===== src/rtl/share_1_a4_inv_serial_pkg.sv =====
// Shared PRINCE TI definitions for the serial inverse-A4 block:
// FSM state encoding, default word size and counter sizing helper.
package share_1_a4_inv_serial_pkg;

    localparam int unsigned NIBBLES_DEF = 16;

    typedef enum logic [1:0] {
        IDLE = 2'd0,
        RUN  = 2'd1,
        DONE = 2'd2
    } state_t;

    // Nibble counter width: clog2(n), never narrower than one bit.
    function automatic int unsigned cnt_width(input int unsigned n);
        return (n <= 1) ? 1 : $clog2(n);
    endfunction

endpackage


===== src/rtl/share_1_a4_inv.sv =====
// Combinational inverse of the first-share A4 affine map on one nibble.
module share_1_a4_inv (
    input  logic [3:0] y,
    output logic [3:0] x
);

    always_comb begin
        x[3] = y[2];
        x[2] = y[3] ^ y[1];
        x[1] = 1'b1 ^ y[2] ^ y[1] ^ y[0];
        x[0] = y[0];
    end

endmodule


===== src/rtl/share_1_a4_inv_serial.sv =====
// Nibble-serial inverse-A4 mapper: loads a word, rotates it through a single
// share_1_a4_inv instance one nibble per cycle, then holds the result.
module share_1_a4_inv_serial
    import share_1_a4_inv_serial_pkg::*;
#(
    parameter int unsigned NIBBLES = NIBBLES_DEF
) (
    input  logic                   clk,
    input  logic                   rst_n,
    input  logic                   in_valid,
    output logic                   in_ready,
    input  logic [4*NIBBLES-1:0]   in_data,
    output logic                   out_valid,
    input  logic                   out_ready,
    output logic [4*NIBBLES-1:0]   out_data,
    input  logic                   abort,
    output logic                   busy
);

    localparam int unsigned W  = 4 * NIBBLES;
    localparam int unsigned CW = cnt_width(NIBBLES);

    state_t          state;
    state_t          state_next;
    logic [CW-1:0]   cnt;
    logic [W-1:0]    data;
    logic [W-1:0]    data_shifted;
    logic [3:0]      nib_mapped;
    logic            cnt_last;

    share_1_a4_inv u_inv (
        .y (data[3:0]),
        .x (nib_mapped)
    );

    // Mapped low nibble re-enters at the top, so after NIBBLES steps every
    // nibble is back in its original lane.
    generate
        if (NIBBLES == 1) begin : g_single
            assign data_shifted = nib_mapped;
        end else begin : g_multi
            assign data_shifted = {nib_mapped, data[W-1:4]};
        end
    endgenerate

    assign cnt_last = (cnt == CW'(NIBBLES - 1));

    always_ff @(posedge clk or negedge rst_n) begin
        if (!rst_n) begin
            state <= IDLE;
        end else begin
            state <= state_next;
        end
    end

    always_comb begin
        state_next = state;
        if (abort) begin
            state_next = IDLE;
        end else begin
            case (state)
                IDLE:    if (in_valid)  state_next = RUN;
                RUN:     if (cnt_last)  state_next = DONE;
                DONE:    if (out_ready) state_next = IDLE;
                default:                state_next = IDLE;
            endcase
        end
    end

    always_comb begin
        in_ready  = (state == IDLE);
        busy      = (state == RUN);
        out_valid = (state == DONE);
    end

    // Counter saturates on the last step so it never wraps inside a word.
    always_ff @(posedge clk or negedge rst_n) begin
        if (!rst_n) begin
            data <= '0;
            cnt  <= '0;
        end else if (!abort) begin
            case (state)
                IDLE: begin
                    if (in_valid) begin
                        data <= in_data;
                        cnt  <= '0;
                    end
                end
                RUN: begin
                    data <= data_shifted;
                    if (!cnt_last) begin
                        cnt <= cnt + CW'(1);
                    end
                end
                default: ;
            endcase
        end
    end

    assign out_data = data;

endmodule


===== config.mk =====
export PLATFORM = asap7
export DESIGN_NAME = share_1_a4_inv_serial
export DESIGN_NICKNAME = d
export VERILOG_FILES = /design/src/rtl/share_1_a4_inv_serial_pkg.sv /design/src/rtl/share_1_a4_inv.sv /design/src/rtl/share_1_a4_inv_serial.sv
export SDC_FILE = /design/constraint.sdc
export NUM_CORES = 1
export LEC_CHECK = 0
export BUFFER_PORTS_ARGS = -buffer_cell BUFx2_ASAP7_75t_R
export CAP_MARGIN = 20
export CORE_ASPECT_RATIO = 1.4
export CORE_MARGIN = 1.5
export CORE_UTILIZATION = 49
export CORNER = TC
export CTS_BUF_LIST = BUFx4_ASAP7_75t_R BUFx8_ASAP7_75t_R
export DETAILED_ROUTE_END_ITERATION = 6
export PLACE_DENSITY = 0.8
export SLEW_MARGIN = 20
export SYNTH_ARGS = -nofsm -noshare
export SYNTH_HDL_FRONTEND = slang
export SYNTH_SLANG_ARGS = --single-unit

===== constraint.sdc =====
# times in ps, capacitances in fF
create_clock -name clk -period 245 [get_ports clk]
set_input_delay 12.25 -clock clk [delete_from_list [all_inputs] [get_ports clk]]
set_output_delay 12.25 -clock clk [all_outputs]
set_load 1 [all_outputs]

; Yosys cells after proc, flatten, opt, wreduce, memory -nomap -nowiden
; Cells that the tools add are included.
[word_totals]
ff_bits = 70
inputBits = 69
output_inout_bits = 67
word_cells = 32
[op_classes]
add_sub_neg = 1
eq_ne = 8
muxes = 10
bitwise_logic = 5
reduce_logical = 5
[op_table]
columns = operator, count
row1 = $pmux W64 S2, 1
row2 = $mux W64, 1
row3 = $mux W2, 4
row4 = $mux W4, 2
row5 = $pmux W4 S2, 1
row6 = $ne A3 B2 Y1 const B, 2
row7 = $pmux W2 S3, 1
row8 = $reduce_and A3 Y1, 2
row9 = $add A4 B1 Y4 const B, 1
row10 = $eq A4 B4 Y1 const B, 1
row11 = $ne A2 B2 Y1 const B, 2
row12 = $reduce_and A4 Y1, 1
row13 = $ne A3 B1 Y1 const B, 1
row14 = $xor A1 B1 Y1, 3
row15 = $eq A2 B1 Y1 const B, 1
row16 = $eq A2 B2 Y1 const B, 1
row17 = $logic_not A2 Y1, 1
row18 = $not A1 Y1, 2
row19 = $reduce_bool A2 Y1, 1

; Depth between registers and ports, before layout
; Gate-level depths: netlist (run 1).
[depth]
word_depth = 4
mapped_depth = 6
mapped_depth_nobuf = 4

; Hierarchy
; From an unflattened synthesis (run 1), not the netlist that was laid out.
[unflattened]
cells_unflattened = 459
area_unflattened_um2 = 58.859
[by_module_without_submodules]
columns = mod, n_inst, cells_each, area_each_um2, seq_area_each_um2
row1 = share_1_a4_inv_serial, 1, 454, 58.203, 26.536
row2 = share_1_a4_inv, 1, 5, 0.656, 0.000

; Worst setup path after synthesis (run 1)
; Ideal clock, no wire load.
[synth_path]
path_type = flip-flop to flip-flop
startpoint = reg state[0]
endpoint = reg data[3] (netlist: out_data[3])
arrival_time_ps = 219.1
path_slack_ps = 1.2
path_stages_with_launch = 6
n_path_buf = 2
path_cell_list = DFFASRHQNx1 > BUFx3 > BUFx2 > OR3x1 > OA211x2 > AOI21x1
[synth_between]
elab_chain_cells = 3
elab_cells_between_ends = 6
[synth_lines]
columns = element, line
row1 = from (decl), share_1_a4_inv_serial.sv:23  ; state_t state;
row2 = from (signal assigned), share_1_a4_inv_serial.sv:52  ; state <= state_next;
row3 = $eq A2 B1 Y1 / $logic_not A2 Y1 (equally long branches), share_1_a4_inv_serial.sv:82  ; case (state)
row4 = $reduce_bool A2 Y1 (no source line) / $ne A2 B2 Y1 (equally long branches), n/a
row5 = $reduce_and A3 Y1 (no source line), n/a
row6 = to (signal assigned), share_1_a4_inv_serial.sv:85  ; data <= in_data;
row7 = to (signal assigned), share_1_a4_inv_serial.sv:90  ; data <= data_shifted;
row8 = to (decl), share_1_a4_inv_serial.sv:26  ; logic [W-1:0] data;
; Parallel ways exist; a longest one is shown, timed or not.
; A chain may end at the register's enable or synchronous reset.

; Worst setup path after layout (run 1)
[layout_path]
startpoint = reg state[1]
endpoint = out out_valid
[layout_between]
elab_chain_cells = 1
[layout_lines]
columns = element, line
row1 = $eq A2 B2 Y1, share_1_a4_inv_serial.sv:73  ; out_valid = (state == DONE);
row2 = to (decl), share_1_a4_inv_serial.sv:13  ; output logic out_valid,
; Every way passes these cells.

==> reports/metrics.yaml, run 1 <==
power_and_ir_drop:
  clockPowerShare: 0.221
  peakVddDrop_v: 0.00366
  switching_share: 0.344
  p_sw_w: 0.000356
  pwr-share-seq: 0.441
  power_density_mw_per_mm2: 12400
  p_int_w: 0.000678
  p_comb_frac: 0.338
  total_leakage_power_nw: 62.5
cells_and_area:
  layout.cells.most_common_list: "BUFx2, INVx1, DFFASRHQNx1, TIEHIx1, OA211x2"
  mostFrequentLayoutCell: "BUFx2"
  nFillCells: 577
  drive_above_1_share: 0.452
  final_nets: 808
  antenna_cells: 0
  syn2layout_area_growth_pct: 41.8
timing:
  tns_ps: -11.1
  skew_ps: 4.31
  hold_ws_ps: -9.76
  setup_viol: 11
  timing.slew.headroom: 0.538
  rsz0062_at_grt: "yes"
  max_freq_mhz: 3980
  worst_pin_slew_ps: 148
  drv_slew: 0
  layout_min_cycle_time_ps: 251
  hold_viol: 6
  setup_ws_ps: -6.21
  min_period_over_period: 1.03
logic_synthesis:
  yosys.cell_types.count: 23
  ys_ff_latch: 70
  ys_seq_area_frac: 0.450
  synth_area_leaders: "DFFASRHQNx1, OA211x2, AOI21x1"
  synth_top_area_cell: "DFFASRHQNx1"
  yosysWarnings: 1
  synthCells: 456
  synthesis.area_um2: 58.9
  avgSynthCellArea_um2: 0.129
  synth_top_area_share: 0.450
worst_setup_path:
  rr_endpoint: "out_data[39]$_DFFE_PN0P_"
  timing.critical_path.from_type: "flip-flop"
  arrival_ps: 239
  cp_max_fo: 31
  rr_worst_depth: 6
  r2r-start: "state[0]$_DFFE_PN0P_"
  reg2reg_setup_slack_ps: -2
  end_kind: "output pin"
  path_class: "flip-flop to output pin"
  required_ps: 233
global_route:
  grt_pass1_vias: 5093
  grt_pass1_wl_um: 2510
  grt_usage: 0.0979
  grt_start_max_net_pins: 71
  grt_overflow_total: 0
floorplanning:
  chipWidth_um: 12.3
  die_area_um2: 196
  core-area_um2: 117
  pin_count: 136
  num_rows: 47
  fp.dieH_um: 16.0
  start_util: 0.503
cts:
  h-tree-depth: 3
  cts_tree: "done"
  clk_root_buffer_cell: "BUFx4"
  clk_pin_slew_worst_paths_ps: 23
  clock_latency_ps: 64
  clkSinkCount: 70
  cts_buffers: 9
  clockBufferDepth: 2
drt:
  routed_wl_um: 1640
  first_pass_iters: 5
  vias: 5359
  drc: 0
  vias_per_cell: 6.39
  dr.first_iter.drc_count: 177
  detail_route.wl_per_cell_um: 1.95
  final_antenna_net_count: 0
status:
  status: "complete, but fails checks"
  violations: "hold timing, setup timing"
placement:
  dp_hpwl_um: 1130
  io_buffers: 135
  place_congestion: 0.531
min_path:
  min_path_type: "input pin to async pin"
run:
  cap_violations: 0
-- worst max-delay path: stages (launching register included) --
cell,delay (ps)
DFFASRHQNx1,73
INVx2,25
BUFx12f,27
AND2x2,24
BUFx2,18
-- cell type report --
cell class	count	area (µm²)	share of cell area
clock buffer	11	1.27	0.0152
clock inverter	5	0.394	0.00471
inverter	133	5.86	0.0701
multi-input combinational	217	23.4	0.280
sequential	70	26.5	0.318
tap	94	2.74	0.0328
tie	70	3.06	0.0366
timing repair buffer	238	20.3	0.243
-- state kept, by name, summed over array words and instances (netlist names) --
name      count
cnt           4
out_data     64
state         2
-- worst max-delay path by stage --
stage	from	end	cells past startpoint
after floorplan	state[0]$_DFFE_PN0P_	out_data[3]$_DFFE_PN0P_	5
after global placement	state[0]$_DFFE_PN0P_	out_data[3]$_DFFE_PN0P_	5
after detailed placement	state[0]$_DFFE_PN0P_	out_data[1]$_DFFE_PN0P_	5
after CTS	state[0]$_DFFE_PN0P_	in_ready	3
after global routing	state[1]$_DFFE_PN0P_	out_valid	4
final	state[1]$_DFFE_PN0P_	out_valid	4
-- kinds of logic (layout without fill, tap and decap cells) --
logic type / count (synthesis) / in the layout / share of synthesized area
AO/OA/AOI/OAI: 139 / 139 / 0.275
XOR/XNOR: 3 / 3 / 0.00816
buffers and inverters: 168 / 387 / 0.155
flip-flops: 70 / 70 / 0.450
other: 1 / 70 / 0.000742
AND/OR/NAND/NOR: 75 / 75 / 0.112
-- power groups by stage --
stage | clock network [W] | logic [W] | registers (W)
final | 0.000228 | 0.000350 | 0.000456
after global routing | 0.000240 | 0.000368 | 0.000459
after CTS | 0.000229 | 0.000340 | 0.000454
after detailed placement | 0 | 0.000316 | 0.000462
after global placement | 0 | 0.000311 | 0.000461
after floorplan | 0 | 0.000206 | 0.000449
-- routing by layer --
metal  global-route usage  up-vias  wire length (µm)
M7                      0        -                 0
M4                 0.0280      102               182
M3                  0.215      468               883
M5                 0.0408        0                96
M6                      0        0                 0
M2                  0.189     2815               473
M1                      -     1974                 -
-- what timing repair did --
action / 4_1_cts / 5_1_grt
hold endpoints to repair: 135 / 0
setup endpoints to repair: 3 / 67
cloned: 1 / 2
pin swaps: 0 / 13
hold buffers: 71 / 0
setup buffers: 3 / 5
resized for setup: 5 / 20
-- synthesized netlist by cell type --
cell         count
INVx2            3
DFFASRHQNx1     70
BUFx2           17
OR3x1           65
XNOR2x2          2
BUFx4f          13
NOR2x1           1
TIEHIx1          1
NAND2x1          2
AO21x1           3
OAI21x1          2
XOR2x2           1
OR4x1            2
AOI21x1         63
BUFx3            4
OA21x2           4
AND3x1           1
OR2x2            1
AND2x2           3
OA211x2         66
AO211x2          1
BUFx6f           1
INVx1          130
-- metrics by stage --
step	total power [W]	setup WS, ps	utilization	cells	cell area, µm²
floorplan	0.000655	1.16	-	525	62.0
global placement	0.000772	6.23	0.632	740	74.0
detailed placement	0.000779	1.19	0.632	740	74.0
CTS	0.00102	-4.26	0.697	831	81.6
global route	0.00107	-10.8	0.713	838	83.6
finish	0.00103	-6.21	0.713	838	83.6
Power figures use the tool's default switching activity.
==> run 2, diff against run 1 <==
--- a/config.mk
+++ b/config.mk
@@ -5,15 +5,15 @@
 export SDC_FILE = /design/constraint.sdc
 export NUM_CORES = 1
 export LEC_CHECK = 0
-export BUFFER_PORTS_ARGS = -buffer_cell BUFx2_ASAP7_75t_R
 export CAP_MARGIN = 20
 export CORE_ASPECT_RATIO = 1.4
 export CORE_MARGIN = 1.5
-export CORE_UTILIZATION = 49
+export CORE_UTILIZATION = 50
 export CORNER = TC
 export CTS_BUF_LIST = BUFx4_ASAP7_75t_R BUFx8_ASAP7_75t_R
 export DETAILED_ROUTE_END_ITERATION = 6
-export PLACE_DENSITY = 0.8
+export DONT_BUFFER_PORTS = 1
+export PLACE_DENSITY = 0.7
 export SLEW_MARGIN = 20
 export SYNTH_ARGS = -nofsm -noshare
 export SYNTH_HDL_FRONTEND = slang
==> run 2 against run 1 <==
- largest cell class unchanged
- register-to-register slack worse by 6 ps
- largest power group unchanged
- the run ends with setup timing unresolved
- critical path depth up 1
- highest routed layer unchanged
- fmax down 0.45%
==> reports/metrics.yaml, run 2 (same netlist as run 1, synthesis figures left out) <==
status:
  status: "complete, but fails checks"
  violations: "setup timing"
drt:
  dr.first_iter.drc_count: 152  # -14%
  vias: 5023  # -6.3%
  final_antenna_net_count: 0  # unchanged
  drc: 0  # unchanged
  vias_per_cell: 6.57  # +2.7%
  first_pass_iters: 3  # -2
  routed_wl_um: 1510  # -7.7%
  detail_route.wl_per_cell_um: 1.97  # +1.1%
timing:
  timing.slew.headroom: 0.670  # +0.132
  drv_slew: 0  # unchanged
  min_period_over_period: 1.03  # +0.00465
  hold_viol: 0  # -6
  hold_ws_ps: 3.29  # +13.1 ps
  setup_viol: 15  # +4
  skew_ps: 3.92  # -0.394 ps
  setup_ws_ps: -7.35  # -1.14 ps
  worst_pin_slew_ps: 106  # -42.1 ps
  max_freq_mhz: 3960  # -0.45%
  layout_min_cycle_time_ps: 252  # +1.14 ps
  rsz0062_at_grt: "no"
worst_setup_path:
  cp_top_family: "flip-flops"
  crit_path_max_incr_delay_ps: 70  # -3 ps
  path_buf_inv: 2  # -1
  end_kind: "flip-flop"
  cp_max_fo: 43  # +39%
  crit_chain: "INVx2 -> BUFx24 -> OR3x1 -> OA211x2 -> AOI21x1"
  required_ps: 289  # +56 ps
  path_class: "flip-flop to flip-flop"
  timing.critical_path.from_type: "flip-flop"
  cpMaxStageDelayCell: "DFFASRHQNx1"
  arrival_ps: 297  # +58 ps
floorplanning:
  chipWidth_um: 12.2  # -0.76%
  die_area_um2: 193  # -1.6%
  start_util: 0.509  # +0.00595
  core-area_um2: 116  # -1.2%
  pin_count: 136  # unchanged
  fp.dieH_um: 15.8  # -0.82%
  num_rows: 47  # unchanged
cts:
  cts_tree: "done"
  cts_buffers: 9  # unchanged
  clockBufferDepth: 2  # unchanged
  h-tree-depth: 3  # unchanged
  cts_hold_buf: 127  # +79%
  clk_root_buffer_cell: "BUFx4"
  clk_pin_slew_worst_paths_ps: 21  # -2 ps
  clock_latency_ps: 63  # about the same
  clkSinkCount: 70  # unchanged
  cts_setup_buffers: 0  # -3
power_and_ir_drop:
  power_density_mw_per_mm2: 12700  # +2.8%
  peakVddDrop_v: 0.00362  # -1.2%
  total_leakage_power_nw: 54.2  # -13%
global_route:
  grt_overflow_total: 0  # unchanged
  grt_pass1_vias: 4839  # -5.0%
  grt_start_max_net_pins: 71  # unchanged
  grt_pass1_wl_um: 2330  # -6.8%
  grt_usage: 0.0933  # -0.00461
cells_and_area:
  mostFrequentLayoutCell: "BUFx2"
  largest_reg_flops: 64  # unchanged
  finish.instance_area_um2: 77.0  # -7.9%
  antenna_cells: 0  # unchanged
  final_nets: 735  # -9.0%
  syn2layout_area_growth_pct: 30.6
  layout.cells.most_common_list: "BUFx2, INVx1, DFFASRHQNx1, TIEHIx1, OA211x2"
  instances_no_fill: 765  # -8.7%
  drive_above_1_share: 0.390  # -0.0612
placement:
  dp_cells: 609  # -18%
  dp_hpwl_um: 1050  # -6.8%
  place_ws_ps: 8.30  # +7.11 ps
  place_area_um2: 64.7  # -13%
  place_congestion: 0.542  # +2.0%
  io_buffers: 0  # -100%
run:
  cap_violations: 0  # unchanged
min_path:
  min_path_type: "input pin to flip-flop"
==> run 2: cell count changes in the layout (fill, tap and decap cells not counted), sizes merged <==
cell  previous run  this run
BUF            249       181
INV            138       133
==> run 2: through the flow <==
step	utilization	setup TNS [ps]	total power (W)
2_1_floorplan	-	0	0.000655
3_3_place_gp	0.559	0	0.000691
3_5_place_dp	0.559	0	0.000695
4_1_cts	0.657	0	0.000980
5_1_grt	0.665	0	0.00101
6_report	0.665	-55.2	0.000980
==> run 2: layout make-up <==
type                    count  area (µm²)
clock buffers              16        1.85
flip-flops and latches     70        26.5
fillers                   597        38.8
inverters                 133        5.86
multi-input cells         217        23.3
well taps                  94        2.74
repair buffers            165        13.7
tie cells                  70        3.06
==> run 2: worst paths after layout <==
check / startpoint / endpoint / slack, ps / depth (start not counted)
max in group asynchronous: rst_n / state[1]$_DFFE_PN0P_ / 198 / 4
hold / removal: in_data[42] / out_data[42]$_DFFE_PN0P_ / 3 / 5
setup reg to reg: state[1]$_DFFE_PN0P_ / out_data[25]$_DFFE_PN0P_ / -7 / 5
hold reg to reg: out_data[35]$_DFFE_PN0P_ / out_data[35]$_DFFE_PN0P_ / 61 / 1
min in group asynchronous: rst_n / out_data[9]$_DFFE_PN0P_ / 9 / 4
setup / recovery: state[1]$_DFFE_PN0P_ / out_data[25]$_DFFE_PN0P_ / -7 / 5
==> run 2: metal layers <==
metal / global-route usage / routed length, µm
M2: 0.186 / 469
M3: 0.201 / 770
M4: 0.0269 / 167
M5: 0.0402 / 102
M6: 0 / 0
M7: 0 / 0
==> run 2: tightest hold or removal path: stages <==
cell	delay [ps]
BUFx2	15
INVx1	6
BUFx2	15
OA211x2	24
AOI21x1	8
==> run 2: where the power goes <==
part | leakage [nW] | internal (W) | switching [W] | total [W]
logic | 39.0 | 0.000143 | 0.000137 | 0.000280
registers | 13.0 | 0.000382 | 0.0000714 | 0.000453
clock network | 2.27 | 0.000135 | 0.000112 | 0.000247
==> run 3, diff against run 2 <==
--- a/config.mk
+++ b/config.mk
@@ -5,6 +5,7 @@
 export SDC_FILE = /design/constraint.sdc
 export NUM_CORES = 1
 export LEC_CHECK = 0
+export ABC_AREA = 0
 export CAP_MARGIN = 20
 export CORE_ASPECT_RATIO = 1.4
 export CORE_MARGIN = 1.5
@@ -13,6 +14,7 @@
 export CTS_BUF_LIST = BUFx4_ASAP7_75t_R BUFx8_ASAP7_75t_R
 export DETAILED_ROUTE_END_ITERATION = 6
 export DONT_BUFFER_PORTS = 1
+export HOLD_SLACK_MARGIN = 10.0
 export PLACE_DENSITY = 0.7
 export SLEW_MARGIN = 20
 export SYNTH_ARGS = -nofsm -noshare
==> run 3 against run 2 <==
- the run still ends with setup timing unresolved
- fmax about the same
- sequential share of layout area shrank 2.0 points
- highest routed layer unchanged
- core utilization increased by 4.0 points
- clock power about the same
- flip-flop and latch count did not move
- largest cell class unchanged
==> reports/metrics.yaml, run 3 (same netlist as run 1, synthesis figures left out) <==
timing:
  skew_ps: 3.95  # +0.0333 ps
  tns_ps: -71.5  # -16.3 ps
  hold_ws_ps: 15.8  # +12.5 ps
  timing.slew.headroom: 0.654  # -0.0159
  max_freq_mhz: 3960  # about the same
  setup_ws_ps: -7.37  # -0.0274 ps
  rsz0062_at_grt: "no"
  worst_pin_slew_ps: 111  # +5.08 ps
  setup_viol: 18  # +3
  hold_viol: 0  # unchanged
  drv_slew: 0  # unchanged
  layout_min_cycle_time_ps: 252  # +0.0274 ps
  min_period_over_period: 1.03  # about the same
drt:
  first_pass_iters: 4  # +1
  vias_per_cell: 6.51  # -0.85%
  routed_wl_um: 1660  # +9.6%
  m4_length_um: 188  # +13%
  drt-m2-wl_um: 488  # +4.1%
  vias: 5397  # +7.4%
  dr.first_iter.drc_count: 141  # -7.2%
  final_antenna_net_count: 0  # unchanged
  m3_length_um: 871  # +13%
  detail_route.wl_per_cell_um: 2.00  # +1.1%
  drc: 0  # unchanged
worst_setup_path:
  crit_chain: "INVx2 -> BUFx24 -> OR3x1 -> OA211x2 -> AOI21x1"
  arrival_ps: 296  # about the same
  path_class: "flip-flop to flip-flop"
  cp_max_fo: 43  # unchanged
  rr_worst_depth: 5  # unchanged
  required_ps: 289  # about the same
  cpMaxStageDelayCell: "DFFASRHQNx1"
  end_kind: "flip-flop"
  timing.critical_path.from_type: "flip-flop"
  crit_path_max_incr_delay_ps: 70  # about the same
floorplanning:
  core-area_um2: 116  # unchanged
  fp.dieH_um: 15.8  # unchanged
  start_util: 0.509  # unchanged
  num_rows: 47  # unchanged
  chipWidth_um: 12.2  # unchanged
  pin_count: 136  # unchanged
  die_area_um2: 193  # unchanged
status:
  violations: "setup timing"
  status: "complete, but fails checks"
global_route:
  grt_overflow_total: 0  # unchanged
  grt_start_max_net_pins: 71  # unchanged
  grt_usage: 0.0934  # about the same
  grt_pass1_vias: 4840  # +0.021%
  grt_pass1_wl_um: 2340  # about the same
cts:
  clk_root_buffer_cell: "BUFx4"
  cts_hold_buf: 127  # unchanged
  cts_tree: "done"
  h-tree-depth: 3  # unchanged
  clkSinkCount: 70  # unchanged
  clock_latency_ps: 62  # about the same
  clk_pin_slew_worst_paths_ps: 21  # about the same
  cts_buffers: 9  # unchanged
  clockBufferDepth: 2  # unchanged
  cts_setup_buffers: 0  # unchanged
cells_and_area:
  finish.instance_area_um2: 81.7  # +6.1%
  syn2layout_area_growth_pct: 38.6
  mostFrequentLayoutCell: "BUFx2"
  largest_reg_flops: 64  # unchanged
  antenna_cells: 0  # unchanged
  layout.cells.most_common_list: "BUFx2, INVx1, DFFASRHQNx1, TIEHIx1, OA211x2"
  instances_no_fill: 829  # +8.4%
  drive_above_1_share: 0.444  # +0.0531
  nFillCells: 559  # -6.4%
  final_nets: 799  # +8.7%
min_path:
  min_path_type: "input pin to flip-flop"
  hold_depth: 5  # unchanged
placement:
  io_buffers: 0  # unchanged
  place_area_um2: 64.7  # unchanged
  dp_hpwl_um: 1050  # unchanged
  place_congestion: 0.542  # unchanged
  dp_cells: 609  # unchanged
power_and_ir_drop:
  peakVddDrop_v: 0.00360  # -0.60%
  power_density_mw_per_mm2: 12300  # -3.7%
  finalPower_w: 0.00100  # +2.1%
  total_leakage_power_nw: 58.6  # +8.2%
run:
  cap_violations: 0  # unchanged
==> run 3: area by class of cell <==
class / instances / area [µm²] / share of cell area
Tie cell: 70 / 3.06 / 0.0375
Clock buffer: 16 / 1.85 / 0.0227
Inverter: 133 / 5.86 / 0.0718
Sequential cell: 70 / 26.5 / 0.325
Tap cell: 94 / 2.74 / 0.0336
Multi-Input combinational cell: 217 / 23.3 / 0.285
Timing Repair Buffer: 229 / 18.4 / 0.225
==> run 3: path summary, 6_finish.rpt <==
kind,from,end,slack (ps)
hold reg to reg,out_data[35]$_DFFE_PN0P_,out_data[35]$_DFFE_PN0P_,61
setup / recovery,state[1]$_DFFE_PN0P_,out_data[25]$_DFFE_PN0P_,-7
min in group asynchronous,rst_n,out_data[4]$_DFFE_PN0P_,27
hold / removal,in_valid,cnt[3]$_DFFE_PN0P_,16
setup reg to reg,state[1]$_DFFE_PN0P_,out_data[25]$_DFFE_PN0P_,-7
max in group asynchronous,rst_n,out_data[32]$_DFFE_PN0P_,178
==> run 3: worst max-delay path: cells and delay by family (launching register included) <==
family / cells / cell delay (ps)
compound gates: 2 / 53
buf+inv: 2 / 55
flops: 1 / 70
simple gates: 1 / 39
==> run 3: power by group <==
| part | leakage, nW | total, W | internal (W) | switching [W] |
|---|---|---|---|---|
| Combinational | 43.4 | 0.000300 | 0.000155 | 0.000145 |
| Sequential | 13.0 | 0.000454 | 0.000382 | 0.0000721 |
| Clock | 2.27 | 0.000247 | 0.000135 | 0.000112 |
==> run 3: through the flow <==
| stage | setup slack [ps] | util |
|---|---|---|
| 4_1_cts | 9.23 | 0.657 |
| 2_1_floorplan | 1.16 | - |
| 5_1_grt | 1.65 | 0.705 |
| 3_3_place_gp | 11.9 | 0.559 |
| 3_5_place_dp | 8.30 | 0.559 |
| 6_report | -7.37 | 0.705 |
==> run 3: metal layers <==
layer / global-route usage / share of wire
M7: 0 / 0
M6: 0 / 0
M5: 0.0402 / 0.065
M4: 0.0269 / 0.11
M3: 0.201 / 0.53
M2: 0.186 / 0.29
